Note: the PDK is modified. The flow below ran on ASAP7 with modified .lib files, in which the cells' delays, pin capacitances and power were randomly rescaled. The results are therefore not those of the original ASAP7. The other PDK files (.lef, .gds, wire RC) are unchanged.

File: config.mk
export PLATFORM = asap7
export DESIGN_NAME = counter_load_sched
export DESIGN_NICKNAME = d
export VERILOG_FILES = /design/src/rtl/counter_load_sched.sv
export SDC_FILE = /design/constraint.sdc
export NUM_CORES = 1
export LEC_CHECK = 0
export BUFFER_PORTS_ARGS = -buffer_cell BUFx2_ASAP7_75t_R
export CAP_MARGIN = 20
export CORE_ASPECT_RATIO = 0.75
export CORE_MARGIN = 1.2
export CORE_UTILIZATION = 50
export CORNER = TC
export CTS_BUF_LIST = BUFx4_ASAP7_75t_R BUFx8_ASAP7_75t_R
export DETAILED_ROUTE_END_ITERATION = 16
export PLACE_DENSITY = 0.82
export SLEW_MARGIN = 20
export SYNTH_ARGS = -nofsm -noshare
export SYNTH_HDL_FRONTEND = slang
export SYNTH_SLANG_ARGS = --single-unit
export TC_NLDM_LIB_FILES = /design/modified/asap7sc7p5t_AO_RVT_TT_nldm_211120.lib /design/modified/asap7sc7p5t_INVBUF_RVT_TT_nldm_220122.lib /design/modified/asap7sc7p5t_OA_RVT_TT_nldm_211120.lib /design/modified/asap7sc7p5t_SIMPLE_RVT_TT_nldm_211120.lib /design/modified/asap7sc7p5t_SEQ_RVT_TT_nldm_220123.lib
File: constraint.sdc
# times in ps, capacitances in fF
create_clock -name clk -period 200 [get_ports clk]
set_input_delay 10 -clock clk [delete_from_list [all_inputs] [get_ports clk]]
set_output_delay 10 -clock clk [all_outputs]
set_load 0.5 [all_outputs]
File: src/rtl/counter_load_sched.sv
// Reload scheduler for a loadable counter: queues reload values and issues a one-cycle load pulse at terminal count.
// Optional COUNTER_LOAD_SCHED_BYPASS_EN forwards in_data straight to the counter on an empty trigger.
module counter_load_sched #(
  parameter int unsigned     WIDTH = 4,
  parameter int unsigned     DEPTH = 4,
  parameter logic [WIDTH-1:0] TERM = 4'hF
) (
  input  logic                       clk,
  input  logic                       reset,
  input  logic                       in_valid,
  output logic                       in_ready,
  input  logic [WIDTH-1:0]           in_data,
  input  logic [WIDTH-1:0]           count_in,
  output logic                       load,
  output logic [WIDTH-1:0]           load_data,
  output logic [$clog2(DEPTH+1)-1:0] fifo_level,
  output logic [7:0]                 reload_count,
  output logic                       underrun
);

  localparam int unsigned LW = $clog2(DEPTH + 1);
  localparam int unsigned PW = (DEPTH > 1) ? $clog2(DEPTH) : 1;

  logic [WIDTH-1:0] mem [DEPTH];
  logic [PW-1:0]    wr_ptr;
  logic [PW-1:0]    rd_ptr;

  logic trigger;
  logic fifo_empty;
  logic push;
  logic push_store;
  logic pop;
  logic bypass;
  logic starve;
  logic issue;

  // Ready depends only on the registered level and reset, never on in_valid or count_in.
  assign in_ready   = (fifo_level < LW'(DEPTH)) && !reset;
  assign fifo_empty = (fifo_level == '0);
  assign trigger    = (count_in == TERM) && !load;
  assign push       = in_valid && in_ready;
  assign pop        = trigger && !fifo_empty;

`ifdef COUNTER_LOAD_SCHED_BYPASS_EN
  assign bypass = trigger && fifo_empty && in_valid;
`else
  assign bypass = 1'b0;
`endif

  // A bypassed value completes its handshake but is never written to storage.
  assign push_store = push && !bypass;
  assign starve     = trigger && fifo_empty && !bypass;
  assign issue      = pop || bypass;

  // Storage carries no reset; validity is tracked by the level and pointers.
  always_ff @(posedge clk) begin
    if (push_store) begin
      mem[wr_ptr] <= in_data;
    end
  end

  // Pointers, level, load pulse and status.
  always_ff @(posedge clk) begin
    if (reset) begin
      wr_ptr       <= '0;
      rd_ptr       <= '0;
      fifo_level   <= '0;
      load         <= 1'b0;
      load_data    <= '0;
      reload_count <= '0;
      underrun     <= 1'b0;
    end else begin
      if (push_store) begin
        wr_ptr <= wr_ptr + PW'(1);
      end
      if (pop) begin
        rd_ptr <= rd_ptr + PW'(1);
      end
      fifo_level <= fifo_level + LW'(push_store) - LW'(pop);
      load       <= issue;
      if (pop) begin
        load_data <= mem[rd_ptr];
      end else if (bypass) begin
        load_data <= in_data;
      end
      if (issue && (reload_count != 8'hFF)) begin
        reload_count <= reload_count + 8'd1;
      end
      if (starve) begin
        underrun <= 1'b1;
      end
    end
  end

endmodule

File: asap7_excerpts/config.mk
# Excerpt of asap7/config.mk
# The design's config.mk overrides what is set with ?=.
export DONT_USE_CELLS          = *x1p*_ASAP7* *xp*_ASAP7*
export DONT_USE_CELLS          += SDF* ICG*
export IO_PLACER_H             ?= M4
export IO_PLACER_V             ?= M5
export PLACE_DENSITY ?= 0.60
export MIN_ROUTING_LAYER       ?= M2
export MIN_CLK_ROUTING_LAYER   ?= M4
export MAX_ROUTING_LAYER       ?= M7
File: asap7_excerpts/tech.lef
# Excerpt of asap7/lef/asap7_tech_1x_201209.lef
LAYER M2
  TYPE ROUTING ;
  DIRECTION HORIZONTAL ;
  WIDTH 0.018 ;
  PITCH 0.045 0.036 ;
END M2
LAYER M3
  TYPE ROUTING ;
  DIRECTION VERTICAL ;
  PITCH 0.036 ;
  WIDTH 0.018 ;
END M3
LAYER M4
  TYPE ROUTING ;
  DIRECTION HORIZONTAL ;
  PITCH 0.048 ;
  WIDTH 0.024 ;
END M4
LAYER M5
  TYPE ROUTING ;
  DIRECTION VERTICAL ;
  PITCH 0.048 ;
  WIDTH 0.024 ;
END M5
LAYER M6
  TYPE ROUTING ;
  DIRECTION HORIZONTAL ;
  PITCH 0.064 ;
  WIDTH 0.032 ;
END M6
LAYER M7
  TYPE ROUTING ;
  DIRECTION VERTICAL ;
  PITCH 0.064 ;
  WIDTH 0.032 ;
  TYPE ROUTING ;
  DIRECTION VERTICAL ;
END M7
# Excerpt of asap7/lef/asap7sc7p5t_28_R_1x_220121a.lef
SITE asap7sc7p5t
  CLASS CORE ;
  SIZE 0.054 BY 0.270 ;
END asap7sc7p5t
File: asap7_excerpts/setRC.tcl
# Excerpt of asap7/setRC.tcl
# kohm/um and fF/um, for estimates until the routed wires are extracted.
set_layer_rc -layer M2 -resistance 4.62311E-02 -capacitance 1.84542E-01
set_layer_rc -layer M3 -resistance 3.63251E-02 -capacitance 1.53955E-01
set_layer_rc -layer M4 -resistance 2.03083E-02 -capacitance 1.89434E-01
set_layer_rc -layer M5 -resistance 1.93005E-02 -capacitance 1.71593E-01
set_layer_rc -layer M6 -resistance 1.18619E-02 -capacitance 1.76146E-01
set_layer_rc -layer M7 -resistance 1.25311E-02 -capacitance 1.47030E-01
set_wire_rc -signal -resistance 3.23151E-02 -capacitance 1.73323E-01
set_wire_rc -clock -resistance 5.13971E-02 -capacitance 1.44549E-01
File: asap7_excerpts/modified/cells.lib
/* modified .lib (not the original values) */
/* An excerpt, not the whole library; the values are the modified ones that the flow read. Cells:
   for some kinds of gate, the type with the most total area after synthesis (run 1). Some cells of
   the worst setup path after layout (run 1) are included. Delay tables are given for some arcs of
   that path, cut to the rows and columns near its slews and loads. The other tables are samples,
   cut to their first index points. All files have the units and conditions of the first. Everything
   else is left out. */
/* /design/modified/asap7sc7p5t_AO_RVT_TT_nldm_211120.lib (modified) */
library (asap7sc7p5t_AO_RVT_TT_nldm_211120) {
  delay_model : table_lookup;
  capacitive_load_unit (1,ff);
  leakage_power_unit : "1pW";
  time_unit : "1ps";
  voltage_unit : "1V";
  input_threshold_pct_fall : 50;
  input_threshold_pct_rise : 50;
  nom_voltage : 0.7;
  output_threshold_pct_fall : 50;
  output_threshold_pct_rise : 50;
  slew_lower_threshold_pct_fall : 10;
  slew_lower_threshold_pct_rise : 10;
  slew_upper_threshold_pct_fall : 90;
  slew_upper_threshold_pct_rise : 90;
  lu_table_template (delay_template_7x7_x1) {
    variable_1 : input_net_transition;
    variable_2 : total_output_net_capacitance;
  }
  cell (AOI21x1_ASAP7_75t_R) {
    area : 0.11664;
    leakage_power () {
      value : 99.028;
    }
    pin (Y) {
      direction : output;
      function : "(!A1 * !B) + (!A2 * !B)";
      timing () {
        related_pin : "A1";
        timing_sense : negative_unate;
        timing_type : combinational;
        cell_rise (delay_template_7x7_x1) {
          index_1 ("5, 10, 20");
          index_2 ("1.44, 2.88");
          values ( \
            "9.02921, 13.0759", \
            "9.92268, 14.01", \
            "11.7078, 15.8028" \
          );
        }
      }
    }
    pin (A1) {
      direction : input;
      capacitance : 1.22377;
    }
    pin (A2) {
      direction : input;
      capacitance : 1.05962;
    }
    pin (B) {
      direction : input;
      capacitance : 1.24781;
    }
  }
}
/* /design/modified/asap7sc7p5t_INVBUF_RVT_TT_nldm_220122.lib (modified) */
library (asap7sc7p5t_INVBUF_RVT_TT_nldm_211120) {
  lu_table_template (delay_template_7x7_x1) {
    variable_1 : input_net_transition;
    variable_2 : total_output_net_capacitance;
  }
  cell (BUFx2_ASAP7_75t_R) {
    area : 0.0729;
    leakage_power () {
      value : 98.2267;
    }
    pin (Y) {
      direction : output;
      function : "A";
      timing () {
        related_pin : "A";
        timing_sense : positive_unate;
        timing_type : combinational;
        cell_rise (delay_template_7x7_x1) {
          index_1 ("5, 10");
          index_2 ("1.44, 2.88, 5.76");
          values ( \
            "14.0541, 16.8057, 21.764", \
            "15.5293, 18.2231, 23.2723" \
          );
        }
      }
    }
    pin (A) {
      direction : input;
      capacitance : 0.609078;
    }
  }
  cell (INVx1_ASAP7_75t_R) {
    area : 0.04374;
    leakage_power () {
      value : 36.8343;
    }
    pin (Y) {
      direction : output;
      function : "!A";
      timing () {
        related_pin : "A";
        timing_sense : negative_unate;
        timing_type : combinational;
        cell_rise (delay_template_7x7_x1) {
          index_1 ("5, 10, 20");
          index_2 ("0.72, 1.44, 2.88");
          values ( \
            "5.04222, 7.18411, 11.3701", \
            "6.35053, 8.47961, 12.6384", \
            "8.46304, 11.1461, 15.4502" \
          );
        }
      }
    }
    pin (A) {
      direction : input;
      capacitance : 0.681921;
    }
  }
}
/* /design/modified/asap7sc7p5t_OA_RVT_TT_nldm_211120.lib (modified) */
library (asap7sc7p5t_OA_RVT_TT_nldm_211120) {
  lu_table_template (delay_template_7x7_x1) {
    variable_1 : input_net_transition;
    variable_2 : total_output_net_capacitance;
  }
  power_lut_template (power_template_7x7_x1) {
    variable_1 : input_transition_time;
    variable_2 : total_output_net_capacitance;
  }
  cell (OA21x2_ASAP7_75t_R) {
    area : 0.10206;
    leakage_power () {
      value : 87.1328;
    }
    pin (Y) {
      direction : output;
      function : "(A1 * B) + (A2 * B)";
      timing () {
        related_pin : "A1";
        timing_sense : positive_unate;
        timing_type : combinational;
        cell_rise (delay_template_7x7_x1) {
          index_1 ("5, 10");
          index_2 ("1.44, 2.88, 5.76");
          values ( \
            "17.459, 20.5115, 25.8098", \
            "18.7178, 21.7683, 27.06" \
          );
        }
      }
      internal_power () {
        related_pin : "B";
        when : "(!A1 * A2)";
        rise_power (power_template_7x7_x1) {
          index_1 ("5, 10, 20");
          index_2 ("1.44, 2.88, 5.76");
          values ( \
            "0.319236, 0.334662, 0.350314", \
            "0.31243, 0.327392, 0.343443", \
            "0.304739, 0.311665, 0.329099" \
          );
        }
      }
    }
    pin (A1) {
      direction : input;
      capacitance : 0.532497;
    }
    pin (A2) {
      direction : input;
      capacitance : 0.561495;
    }
    pin (B) {
      direction : input;
      capacitance : 0.549748;
    }
  }
}
/* /design/modified/asap7sc7p5t_SIMPLE_RVT_TT_nldm_211120.lib (modified) */
library (asap7sc7p5t_SIMPLE_RVT_TT_nldm_211120) {
  lu_table_template (delay_template_7x7_x1) {
    variable_1 : input_net_transition;
    variable_2 : total_output_net_capacitance;
  }
  power_lut_template (power_template_7x7_x1) {
    variable_1 : input_transition_time;
    variable_2 : total_output_net_capacitance;
  }
  cell (AND3x1_ASAP7_75t_R) {
    area : 0.08748;
    leakage_power () {
      value : 51.3876;
    }
    pin (Y) {
      direction : output;
      function : "(A * B * C)";
    }
    pin (A) {
      direction : input;
      capacitance : 0.62514;
    }
    pin (B) {
      direction : input;
      capacitance : 0.586196;
    }
    pin (C) {
      direction : input;
      capacitance : 0.585427;
    }
  }
  cell (AND5x1_ASAP7_75t_R) {
    area : 0.11664;
    pin (Y) {
      direction : output;
      function : "(A * B * C * D * E)";
      timing () {
        related_pin : "A";
        timing_sense : positive_unate;
        timing_type : combinational;
        cell_rise (delay_template_7x7_x1) {
          index_1 ("5, 10, 20");
          index_2 ("5.76, 11.52");
          values ( \
            "36.3422, 51.8735", \
            "37.0748, 52.5968", \
            "38.5979, 54.1418" \
          );
        }
      }
    }
    pin (A) {
      direction : input;
      capacitance : 0.546381;
    }
    pin (B) {
      direction : input;
      capacitance : 0.495722;
    }
    pin (C) {
      direction : input;
      capacitance : 0.494738;
    }
    pin (D) {
      direction : input;
      capacitance : 0.496263;
    }
    pin (E) {
      direction : input;
      capacitance : 0.535325;
    }
  }
  cell (FAx1_ASAP7_75t_R) {
    area : 0.20412;
    leakage_power () {
      value : 114.582;
    }
    pin (CON) {
      direction : output;
      function : "(!A * !B) + (!A * !CI) + (!B * !CI)";
    }
    pin (SN) {
      direction : output;
      function : "(A * B * !CI) + (A * !B * CI) + (!A * B * CI) + (!A * !B * !CI)";
      timing () {
        related_pin : "CI";
        timing_sense : non_unate;
        timing_type : combinational;
        cell_fall (delay_template_7x7_x1) {
          index_1 ("10, 20");
          index_2 ("0.72, 1.44, 2.88");
          values ( \
            "33.4593, 45.5998, 69.5231", \
            "36.0089, 48.1342, 72.3792" \
          );
        }
      }
    }
    pin (A) {
      direction : input;
      capacitance : 2.00966;
    }
    pin (B) {
      direction : input;
      capacitance : 2.19638;
    }
    pin (CI) {
      direction : input;
      capacitance : 1.64391;
    }
  }
  cell (NAND2x1_ASAP7_75t_R) {
    area : 0.08748;
    leakage_power () {
      value : 55.6537;
    }
    pin (Y) {
      direction : output;
      function : "(!A) + (!B)";
      timing () {
        related_pin : "B";
        timing_sense : negative_unate;
        timing_type : combinational;
        cell_fall (delay_template_7x7_x1) {
          index_1 ("20, 40");
          index_2 ("2.88, 5.76");
          values ( \
            "9.76014, 14.2921", \
            "12.7419, 18.0151" \
          );
        }
      }
      internal_power () {
        related_pin : "B";
        rise_power (power_template_7x7_x1) {
          index_1 ("5, 10, 20");
          index_2 ("0.72, 1.44");
          values ( \
            "0.31411, 0.326605", \
            "0.301753, 0.311542", \
            "0.289528, 0.296977" \
          );
        }
      }
    }
    pin (A) {
      direction : input;
      capacitance : 1.109;
    }
    pin (B) {
      direction : input;
      capacitance : 1.10917;
    }
  }
  cell (NOR2x1_ASAP7_75t_R) {
    area : 0.08748;
    leakage_power () {
      value : 80.4215;
    }
    pin (Y) {
      direction : output;
      function : "(!A * !B)";
      timing () {
        related_pin : "B";
        timing_sense : negative_unate;
        timing_type : combinational;
        cell_rise (delay_template_7x7_x1) {
          index_1 ("20, 40");
          index_2 ("0.72, 1.44");
          values ( \
            "10.8046, 13.9262", \
            "13.7945, 17.9642" \
          );
        }
      }
    }
    pin (A) {
      direction : input;
      capacitance : 1.16158;
    }
    pin (B) {
      direction : input;
      capacitance : 1.17993;
    }
  }
  cell (OR3x1_ASAP7_75t_R) {
    area : 0.08748;
    leakage_power () {
      value : 58.284;
    }
    pin (Y) {
      direction : output;
      function : "(A) + (B) + (C)";
      timing () {
        related_pin : "A";
        timing_sense : positive_unate;
        timing_type : combinational;
        cell_rise (delay_template_7x7_x1) {
          index_1 ("5, 10, 20");
          index_2 ("0.72, 1.44, 2.88");
          values ( \
            "9.84548, 12.1101, 16.4137", \
            "11.0855, 13.3458, 17.6563", \
            "13.213, 15.4788, 19.794" \
          );
        }
      }
    }
    pin (A) {
      direction : input;
      capacitance : 0.66249;
    }
    pin (B) {
      direction : input;
      capacitance : 0.619429;
    }
    pin (C) {
      direction : input;
      capacitance : 0.61975;
    }
  }
  cell (XNOR2x2_ASAP7_75t_R) {
    area : 0.16038;
    leakage_power () {
      value : 193.96;
    }
    pin (Y) {
      direction : output;
      function : "(A * B) + (!A * !B)";
      timing () {
        related_pin : "A";
        timing_sense : positive_unate;
        timing_type : combinational;
        when : "B";
        cell_rise (delay_template_7x7_x1) {
          index_1 ("5, 10, 20");
          index_2 ("1.44, 2.88");
          values ( \
            "10.9486, 12.7963", \
            "11.5259, 13.3734", \
            "12.6499, 14.4913" \
          );
        }
      }
    }
    pin (A) {
      direction : input;
      capacitance : 1.14773;
    }
    pin (B) {
      direction : input;
      capacitance : 1.10961;
    }
  }
}
/* /design/modified/asap7sc7p5t_SEQ_RVT_TT_nldm_220123.lib (modified) */
library (asap7sc7p5t_SEQ_RVT_TT_nldm_220123) {
  lu_table_template (delay_template_7x7) {
    variable_1 : input_net_transition;
    variable_2 : total_output_net_capacitance;
  }
  power_lut_template (passive_power_template_7x1) {
    variable_1 : input_transition_time;
  }
  cell (DFFHQNx1_ASAP7_75t_R) {
    area : 0.2916;
    leakage_power () {
      value : 135.545;
    }
    pin (QN) {
      direction : output;
      function : "IQN";
      timing () {
        related_pin : "CLK";
        timing_sense : non_unate;
        timing_type : rising_edge;
        cell_rise (delay_template_7x7) {
          index_1 ("5, 10, 20");
          index_2 ("0.72, 1.44, 2.88");
          values ( \
            "30.0068, 33.1254, 38.2047", \
            "31.1112, 34.2334, 39.3138", \
            "33.1965, 36.3196, 41.3994" \
          );
        }
      }
    }
    pin (CLK) {
      direction : input;
      capacitance : 0.531704;
      internal_power () {
        when : "(!D * !QN)";
        fall_power (passive_power_template_7x1) {
          index_1 ("5, 10");
          values ( \
            "0.929616, 0.924056" \
          );
        }
      }
    }
    pin (D) {
      direction : input;
      capacitance : 0.625881;
    }
    ff (IQN,IQNN) {
      clocked_on : "CLK";
      next_state : "!D";
    }
  }
}
Results with the modified .lib:
[The excerpt's cells in the synthesized netlist (run 1)]
Instances and area
  DFFHQNx1: number 37, area 10.789 um^2
  NAND2x1: number 23, area 2.012 um^2
  OA21x2: number 19, area 1.939 um^2
  INVx1: number 29, area 1.268 um^2
  OR3x1: number 10, area 0.875 um^2
  BUFx2: number 11, area 0.802 um^2
  NOR2x1: number 9, area 0.787 um^2
  AOI21x1: number 6, area 0.700 um^2
  AND3x1: number 6, area 0.525 um^2
  XNOR2x2: number 2, area 0.321 um^2
  AND5x1: number 2, area 0.233 um^2
  FAx1: number 1, area 0.204 um^2
  other types (15): number 48, area 5.438 um^2
  all cells: number 203, area 25.894 um^2

[Slew, load and delay along the final worst setup path (run 1)]
With extracted wires. A load is pins plus wire; the timer also models wire resistance, so a delay can differ from the table's value at that load.
Start of the path
  path type: register to register
  launch clock arrival: 44.6 ps
Arc by arc
  DFFHQNx1: arc CLK to QN, transitions rise to rise, wire delay to the input 0.0 ps, input slew 17.7 ps, load capacitance 1.41 fF, arc delay 35.7 ps, output arrival 80.3 ps
  AND5x1: arc A to Y, transitions rise to rise, wire delay to the input 0.1 ps, input slew 15.6 ps, load capacitance 5.50 fF, arc delay 36.9 ps, output arrival 117.2 ps
  AND2x2: arc A to Y, transitions rise to rise, wire delay to the input 0.6 ps, input slew 38.7 ps, load capacitance 5.62 fF, arc delay 23.8 ps, output arrival 141.6 ps
  NAND2x1: arc B to Y, transitions rise to fall, wire delay to the input 0.4 ps, input slew 20.5 ps, load capacitance 3.58 fF, arc delay 10.8 ps, output arrival 152.8 ps
  AOI21x1: arc A1 to Y, transitions fall to rise, wire delay to the input 0.3 ps, input slew 15.2 ps, load capacitance 1.68 fF, arc delay 11.5 ps, output arrival 164.6 ps
  FAx1: arc CI to SN, transitions rise to fall, wire delay to the input 0.1 ps, input slew 15.6 ps, load capacitance 1.25 fF, arc delay 43.7 ps, output arrival 208.4 ps
  NOR2x1: arc B to Y, transitions fall to rise, wire delay to the input 0.1 ps, input slew 36.8 ps, load capacitance 0.68 fF, arc delay 13.1 ps, output arrival 221.6 ps
End of the path
  arrival: 221.6 ps
  required time: 238.4 ps
  setup slack: 16.7 ps

Results with the modified .lib:
==> results.yml, run 1 <==
setup_path:
  r2r_start: "load$_SDFF_PP0_"
  cp_max_fo: 7
  r2r_cells: 6
  critical_path_class: "reg -> reg"
  cp_slowest_stage_delay_ps: 44
  endpoint_kind: "register"
  cp-start-kind: "register"
  critPathLaunch: "load$_SDFF_PP0_"
  cpLargestDelayFamily: "simple AND/OR/NAND/NOR gates"
  cpMaxStageDelayCell: "FAx1"
  r2r-end: "fifo_level[1]$_SDFF_PP0_"
  crit_cells: 6
  path_cells: "AND5x1 -> AND2x2 -> NAND2x1 -> AOI21x1 -> FAx1 -> NOR2x1"
  critical_path.endpoint: "fifo_level[1]$_SDFF_PP0_"
  worstPathRequired_ps: 238
  reg2reg_setup_slack_ps: 17
  cp.arrival_ps: 222
  critPathBufInv: 0
die:
  rows: 22
  core_um2: 49.1
  die_x_um: 10.7
  io_pins: 29
  dieArea_um2: 92.4
  start_util_pct: 52.8
  die_h_um: 8.63
timing:
  fin_tns_setup_ps: 0
  hold_viol: 0
  slew_headroom_pct: 70.0
  drv_slew: 0
  period_needed_ps: 183
  tightest_slew_ps: 96.1
  rsz0062_at_grt: "no"
  finalCritPeriodShare_pct: 91.6
  setup_viol: 0
  finClkSkew_ps: 2.73
  fmax_ghz: 5.46
finish:
  fin_util_pct: 60.5
  multi_input_area_um2: 12.3
  layout-drive-gt1-share_pct: 39.9
  fillers: 268
  area_delta_synth_final_pct: 14.6
  mostFrequentLayoutCell: "BUFx2"
  antenna_cells: 0
  num-nets-final: 251
  mostFrequentLayoutCells: "38 x BUFx2, 37 x DFFHQNx1, 29 x INVx1, 23 x NAND2x1, 19 x OA21x2"
  seqCellArea_um2: 10.8
place:
  io_buffers: 28
  dp_hpwl_um: 327
  gp_congestion: 0.542
route:
  drt_wl_total_um: 449
  drt-m2-wl_um: 195
  dr.pass1.iters: 3
  drcViolationCount: 0
  num_vias: 1896
  drtIter0Drc: 57
  wl_m3_um: 194
  wl_per_cell_um: 1.59
  route.m4.wl_um: 36
  viasPerCell: 6.72
  final_antenna_net_count: 0
yosys:
  syn-num-nets: 215
  synth_seq_cells: 37
  syn_inst: 203
  ys_types: 27
  yosys_warnings: 1
  syn_avg_cell_area_um2: 0.128
  syn_area_um2: 25.9
  ys_seq_area_share_pct: 41.7
outcome:
  outcome: "completed"
clock_tree:
  clk_latency_ps: 46
  clk_pin_slew_worst_paths_ps: 18
  cts_buffers: 5
  cts_max_level: 2
  cts-root-buf: "BUFx4"
  cts_buffer_depth: 2
  cts_tree: "done"
  clock_sinks: 37
  cts_resized: 0
global_route:
  grt_pass1_wl_um: 751
  grt_max_degree: 20
  grt_pass1_vias: 1749
  grt_overflow: 0
  grtUsageTotal_pct: 6.31
power:
  ir_worst_vdd_mv: 10.2
  static-leakage-power_nw: 16.4
  power.density_mw_per_mm2: 26600
hold_path:
  hp-class: "in -> reg"
run:
  drv_cap: 0
==> worst min path at each step <==
stage / from / cells after the start / slack, ps / to
6_report: count_in[2] / 3 / 2 / load$_SDFF_PP0_
5_1_grt: count_in[2] / 3 / 2 / load$_SDFF_PP0_
4_1_cts: count_in[2] / 3 / 0.7 / load$_SDFF_PP0_
2_1_floorplan: in_data[0] / 1 / 16 / mem[0][0]$_DFFE_PP_
3_3_place_gp: in_data[3] / 2 / 34 / mem[0][3]$_DFFE_PP_
3_5_place_dp: in_data[3] / 2 / 34 / mem[0][3]$_DFFE_PP_
==> synthesized netlist by cell type (all sizes together) <==
master  count  area [um2]
AND2        4       0.350
AND3        6       0.525
AND4        5       0.510
AND5        2       0.233
AO21        7       0.612
AOI21       6       0.700
AOI211      1       0.175
BUF        15        1.36
DFFHQN     37        10.8
FA          1       0.204
INV        31        1.40
MAJ         1       0.131
NAND2      24        2.16
NAND3       1       0.292
NOR2        9       0.787
OA21       19        1.94
OA211      15        1.75
OAI21       2       0.233
OR3        10       0.875
OR4         2       0.204
OR5         3       0.350
XNOR2       2       0.321
==> power breakdown <==
part | internal [W] | switching (W) | total [W]
clock network | 0.0000869 | 0.0000744 | 0.000161
registers | 0.000435 | 0.0000282 | 0.000464
logic | 0.000117 | 0.0000471 | 0.000164
==> flip-flops by register name, indices dropped and copies added, names as in the netlist <==
register and cells:
mem 16, reload_count 8, load_data 4, fifo_level 3, rd_ptr 2, wr_ptr 2, load 1, underrun 1
==> cell families (layout without fill, tap and decap cells) <==
group	after synthesis	count (layout)	share of synthesized area, %
buffers and inverters	46	81	10.6
AND/OR/NAND/NOR	66	66	24.3
XOR/XNOR	2	2	1.24
AO/OA/AOI/OAI	50	50	20.9
flip-flops	37	37	41.7
adder cells (fa/ha/maj)	2	2	1.30
==> layer usage <==
metal | part of all wire [%] | GRT usage, %
M2 | 43 | 15.0
M3 | 43 | 10.8
M4 | 8.0 | 2.18
M5 | 4.9 | 3.15
M6 | 0 | 0
M7 | 0 | 0
==> final cells by class <==
type                    instances  area share, %
multi-input cells             120           41.6
flip-flops and latches         37           36.3
well taps                      44           4.32
clock buffers                   5           1.72
inverters                      31           4.72
clock inverters                 1          0.196
repair buffers                 44           11.1
==> repair_timing <==
item / in CTS / in global routing
hold buffers: 10 / 0
endpoints found under the setup margin: 0 / 0
hold endpoints to repair: 20 / 0
setup buffers: 0 / 0
==> tightest hold or removal path, stage by stage <==
cell	delay [ps]
BUFx2	12
AND5x1	20
AND3x1	13
==> per-stage QoR <==
step | hold WS, ps | worst slack, ps | std cells | cell area [um2] | power [W]
finish | 2.37 | 16.7 | 282 | 29.7 | 0.000789
CTS | 0.704 | 16.1 | 282 | 29.7 | 0.000791
global placement | 33.6 | 16.1 | 266 | 28.4 | 0.000634
detailed placement | 33.5 | 13.0 | 266 | 28.4 | 0.000636
global route | 1.76 | 7.82 | 282 | 29.7 | 0.000806
floorplan | 16.4 | 16.8 | 203 | 25.9 | 0.000613
Note: power is estimated with default switching activity, not from simulation.
==> run 2, diff against run 1 <==
==> constraint.sdc (replaced) <==
# times in ps, capacitances in fF
create_clock -name clk -period 229 [get_ports clk]
set_input_delay 11.45 -clock clk [delete_from_list [all_inputs] [get_ports clk]]
set_output_delay 11.45 -clock clk [all_outputs]
set_load 0.5 [all_outputs]
Results with the modified .lib:
==> run 2 against run 1 <==
  * Count of clock-buffer cells in the layout increased by 2
  * Power down 7.7%
  * Setup slack improved by 20 ps
  * Global-route usage fell by 0.46 points
  * Cell count is 1.4% lower
  * Maximum frequency decreased by 4.7%
  * Die area stayed put
  * Critical path depth is the same
  * Combinational power down 17%
  * Flip-flop and latch count is the same
  * Routed wire length is 6.9% lower
  * Critical endpoint unchanged
  * Highest routed layer unchanged
==> results.yml, run 2 (synthesis gave the netlist of run 1 again) <==
setup_path:
  critical_path_class: "reg -> reg"
  cp-start-kind: "register"
  cp_max_fo: 8
  reg2reg_setup_slack_ps: 37
  r2r-end: "fifo_level[1]$_SDFF_PP0_"
  cp.arrival_ps: 231
  r2r_start: "fifo_level[2]$_SDFF_PP0_"
  worstPathRequired_ps: 267
  r2r_cells: 6
  endpoint_kind: "register"
clock_tree:
  clk_pin_slew_worst_paths_ps: 19
  cts_resized: 0
  cts_buffers: 5
  cts_max_level: 2
  cts_tree: "done"
  clk_latency_ps: 46
  cts-root-buf: "BUFx4"
  cts_buffer_depth: 2
  clock_sinks: 37
  hold_buffers: 7
  postCtsSetupBuffers: 0
route:
  num_vias: 1799
  drt-m2-wl_um: 186
  dr.pass1.iters: 2
  wl_per_cell_um: 1.50
  drt_wl_total_um: 418
  drcViolationCount: 0
  drtIter0Drc: 23
  final_antenna_net_count: 0
  viasPerCell: 6.47
  route.m4.wl_um: 36
  wl_m3_um: 171
timing:
  period_needed_ps: 192
  tightest_slew_ps: 109
  hold_viol: 0
  drv_slew: 0
  setup_viol: 0
  fmax_ghz: 5.20
  slew_headroom_pct: 66.0
  rsz0062_at_grt: "no"
  fin_tns_setup_ps: 0
  finClkSkew_ps: 2.89
  finalCritPeriodShare_pct: 84.0
global_route:
  top_usage_layer: "M2"
  m2_usage_pct: 14.0
  grt_overflow: 0
  grt_pass1_wl_um: 699
  grtUsageTotal_pct: 5.85
  grtUsagem3_pct: 9.57
  gr-usage-m4_pct: 2.66
  grt_pass1_vias: 1616
  grt_max_degree: 20
die:
  io_pins: 29
  die_h_um: 8.63
  start_util_pct: 52.8
  core_um2: 49.1
  rows: 22
  dieArea_um2: 92.4
  die_x_um: 10.7
power:
  ir_worst_vdd_mv: 9.17
  static-leakage-power_nw: 16.0
  power.density_mw_per_mm2: 24700
finish:
  stdcell_area_um2: 29.5
  fin_util_pct: 60.0
  num-nets-final: 245
  antenna_cells: 0
  regMostFlops: "mem"
  final-instance-count-excl-fill: 278
  mostFrequentLayoutCells: "37 x DFFHQNx1, 37 x BUFx2, 29 x INVx1, 23 x NAND2x1, 19 x OA21x2"
  largest_register_ff_count: 16
  layout-drive-gt1-share_pct: 38.9
  area_delta_synth_final_pct: 13.8
  top_regs: "mem: 16 flops, reload_count: 8 flops, load_data: 4 flops"
place:
  gp_congestion: 0.547
  placed_cells: 261
  place_area_um2: 27.9
  io_buffers: 28
  dp_hpwl_um: 312
hold_path:
  hp-class: "in -> reg"
  hp-start: "count_in[2]"
  min_to: "load$_SDFF_PP0_"
  min_path_cells: 3
run:
  drv_cap: 0
outcome:
  outcome: "completed"
==> run 2: cell count changes in the layout (fill, tap and decap cells not counted), sizes merged <==
cell  delta
BUF      -4
==> run 2: through the flow <==
| stage | hold WS, ps | total power [W] | setup WS (ps) |
|---|---|---|---|
| after floorplan | 17.8 | 0.000536 | 45.8 |
| after global placement | 35.0 | 0.000549 | 40.0 |
| after detailed placement | 35.4 | 0.000550 | 35.0 |
| after CTS | 0.0541 | 0.000730 | 37.6 |
| after global routing | 2.56 | 0.000744 | 31.5 |
| final | 3.59 | 0.000729 | 36.6 |
==> run 2: per-layer routing <==
metal / vias up / share of wire [%]
M5: 0 / 5.5
M4: 26 / 8.6
M6: 0 / 0
M2: 944 / 44
M1: 732 / -
M7: - / 0
M3: 97 / 41
==> run 2: critical path: stages (launching register included) <==
cell and delay, ps:
DFFHQNx1 57, INVx2 16, OR3x1 25, NAND2x1 14
AOI21x1 12, FAx1 46, NOR2x1 14
==> run 2: area by class of cell <==
type | count | area (um2)
clock buffers | 7 | 0.787
clock inverters | 1 | 0.0729
fillers | 272 | 19.6
inverters | 31 | 1.40
multi-input cells | 120 | 12.3
flip-flops and latches | 37 | 10.8
well taps | 44 | 1.28
repair buffers | 38 | 2.78
==> run 2: worst max-delay path by stage <==
stage          slack (ps)                        to  depth (start not counted)                      from
3_3_place_gp           40  fifo_level[1]$_SDFF_PP0_                          6  fifo_level[2]$_SDFF_PP0_
2_1_floorplan          46  fifo_level[1]$_SDFF_PP0_                          7  fifo_level[2]$_SDFF_PP0_
3_5_place_dp           35  fifo_level[1]$_SDFF_PP0_                          6  fifo_level[2]$_SDFF_PP0_
6_report               37  fifo_level[1]$_SDFF_PP0_                          6  fifo_level[2]$_SDFF_PP0_
5_1_grt                32  fifo_level[1]$_SDFF_PP0_                          6  fifo_level[2]$_SDFF_PP0_
4_1_cts                38  fifo_level[1]$_SDFF_PP0_                          6  fifo_level[2]$_SDFF_PP0_
==> run 2: report_power, final <==
part,internal [W],switching (W)
Sequential,0.000380,0.0000260
Combinational,0.0000978,0.0000384
Clock,0.000118,0.0000693
Total,0.000595,0.000134
==> run 3, diff against run 2 <==
--- a/config.mk
+++ b/config.mk
@@ -13,7 +13,7 @@
 export CORNER = TC
 export CTS_BUF_LIST = BUFx4_ASAP7_75t_R BUFx8_ASAP7_75t_R
 export DETAILED_ROUTE_END_ITERATION = 16
-export PLACE_DENSITY = 0.82
+export PLACE_DENSITY = 0.84
 export SLEW_MARGIN = 20
 export SYNTH_ARGS = -nofsm -noshare
 export SYNTH_HDL_FRONTEND = slang
==> constraint.sdc (replaced) <==
# times in ps, capacitances in fF
create_clock -name clk -period 155 [get_ports clk]
set_input_delay 7.75 -clock clk [delete_from_list [all_inputs] [get_ports clk]]
set_output_delay 7.75 -clock clk [all_outputs]
set_load 0.5 [all_outputs]
Results with the modified .lib:
==> run 3 against run 2 <==
  * The flow now finishes with violations (negative setup slack)
  * Routed wire length grew 12%
  * Setup slack got worse by 52 ps
  * Critical path depth stayed put
  * Largest cell class unchanged
  * Highest routed layer unchanged
==> results.yml, run 3 (synthesis gave the netlist of run 1 again) <==
outcome:
  outcome: "finished with violations"
  violations: "negative setup slack"
global_route:
  top_usage_layer: "M2"
  gr-usage-m4_pct: 2.93
  grt_pass1_vias: 1834
  grtUsagem3_pct: 11.9
  grtUsageTotal_pct: 6.61
  grt_overflow: 0
  grt_pass1_wl_um: 772
  grt_max_degree: 20
  m2_usage_pct: 14.9
finish:
  num-nets-final: 275
  mostFrequentLayoutCell: "BUFx2"
  area_delta_synth_final_pct: 26.4
  mostFrequentLayoutCells: "43 x BUFx2, 34 x DFFHQNx1, 29 x INVx1, 22 x NAND2x1, 19 x OA21x2"
  regMostFlops: "mem"
  multi_input_area_um2: 12.7
  stdcell_area_um2: 32.7
  seqCellArea_um2: 10.8
  fillers: 248
  antenna_cells: 0
  largest_register_ff_count: 16
  layout-drive-gt1-share_pct: 48.1
  final-instance-count-excl-fill: 308
  top_regs: "mem: 16 flops, reload_count: 8 flops, load_data: 4 flops"
clock_tree:
  cts_max_level: 2
  clock_sinks: 37
  clk_latency_ps: 46
  clk_pin_slew_worst_paths_ps: 19
  cts-root-buf: "BUFx4"
  cts_buffers: 5
  cts_buffer_depth: 2
  cts_tree: "done"
power:
  static-leakage-power_nw: 20.4
  power.density_mw_per_mm2: 34100
  ir_worst_vdd_mv: 15.3
  p_total_w: 0.00112
route:
  wl_per_cell_um: 1.52
  dr.pass1.iters: 2
  drt_wl_total_um: 468
  drcViolationCount: 0
  num_vias: 1911
  viasPerCell: 6.20
  drtIter0Drc: 54
  final_antenna_net_count: 0
place:
  dp_hpwl_um: 347
  dp_slack_ps: -28.7
  placed_cells: 280
  place_area_um2: 30.2
  io_buffers: 28
  gp_congestion: 0.558
die:
  core_um2: 49.1
  die_h_um: 8.63
  die_x_um: 10.7
  start_util_pct: 52.8
  rows: 22
  dieArea_um2: 92.4
  io_pins: 29
setup_path:
  endpoint_kind: "register"
  cp.arrival_ps: 209
  cp_max_fo: 6
  worstPathRequired_ps: 194
  reg2reg_setup_slack_ps: -16
  cp-start-kind: "register"
  critical_path_class: "reg -> reg"
timing:
  setup_viol: 17
  drv_slew: 0
  finClkSkew_ps: 2.72
  tightest_slew_ps: 58.3
  slew_headroom_pct: 81.8
  fmax_ghz: 5.86
  setup_ws_ps: -15.7
  finalCritPeriodShare_pct: 110
  period_needed_ps: 171
  rsz0062_at_grt: "yes"
  hold_viol: 0
run:
  drv_cap: 0
hold_path:
  hp-class: "in -> reg"
## run 3: changes by cell type in the layout (fill, tap and decap cells not counted), sizes merged
cell	change
BUF	+30
## run 3: power by group
part | switching [W] | total (W) | internal, W | leakage [nW]
Sequential | 0.0000352 | 0.000597 | 0.000562 | 4.94
Clock | 0.000102 | 0.000276 | 0.000174 | 0.743
Combinational | 0.0000674 | 0.000244 | 0.000176 | 14.7
Total | 0.000205 | 0.00112 | 0.000912 | 20.4
## run 3: worst paths after layout
check                                      end                    startpoint  cells after the start
setup / recovery      fifo_level[1]$_SDFF_PP0_      fifo_level[2]$_SDFF_PP0_                      6
hold / removal          rd_ptr[1]$_SDFFE_PP0P_                         reset                      4
setup reg to reg      fifo_level[1]$_SDFF_PP0_      fifo_level[2]$_SDFF_PP0_                      6
hold reg to reg   reload_count[7]$_SDFFE_PP0P_  reload_count[7]$_SDFFE_PP0P_                      1
## run 3: cell type report
| class | instances | area share (%) |
|---|---|---|
| Clock buffer | 7 | 2.41 |
| Clock inverter | 1 | 0.223 |
| Inverter | 31 | 4.28 |
| Multi-Input combinational cell | 120 | 38.7 |
| Sequential cell | 37 | 33.1 |
| Tap cell | 44 | 3.92 |
| Timing Repair Buffer | 68 | 17.4 |
## run 3: critical path: stages (launching register included)
cell	delay [ps]
DFFHQNx2	49
INVx2	9
OR3x1	27
NAND2x2	10
AOI21x1	9
FAx1	44
NOR2x1	15
## run 3: repair_timing
action                                  4_1_cts  5_1_grt
pin swaps                                     9        5
resized for setup                             4        2
endpoints found under the hold margin        21        8
hold buffers                                 13        3
endpoints found under the setup margin       21       21
setup buffers                                 4        0
## run 3: metrics by stage
stage | util (%) | hold WS, ps | setup TNS (ps)
floorplan | - | 14.1 | -63.7
global placement | 61.5 | 31.4 | -203
detailed placement | 61.5 | 31.5 | -259
CTS | 66.2 | 0.0392 | -64.3
global route | 66.7 | 2.06 | -150
finish | 66.7 | 2.07 | -88.8
## run 3: routing by layer
layer | wire length (um) | share of wire [%]
M7 | 0 | 0
M6 | 0 | 0
M5 | 21 | 4.5
M4 | 48 | 10
M3 | 212 | 45
M2 | 186 | 40
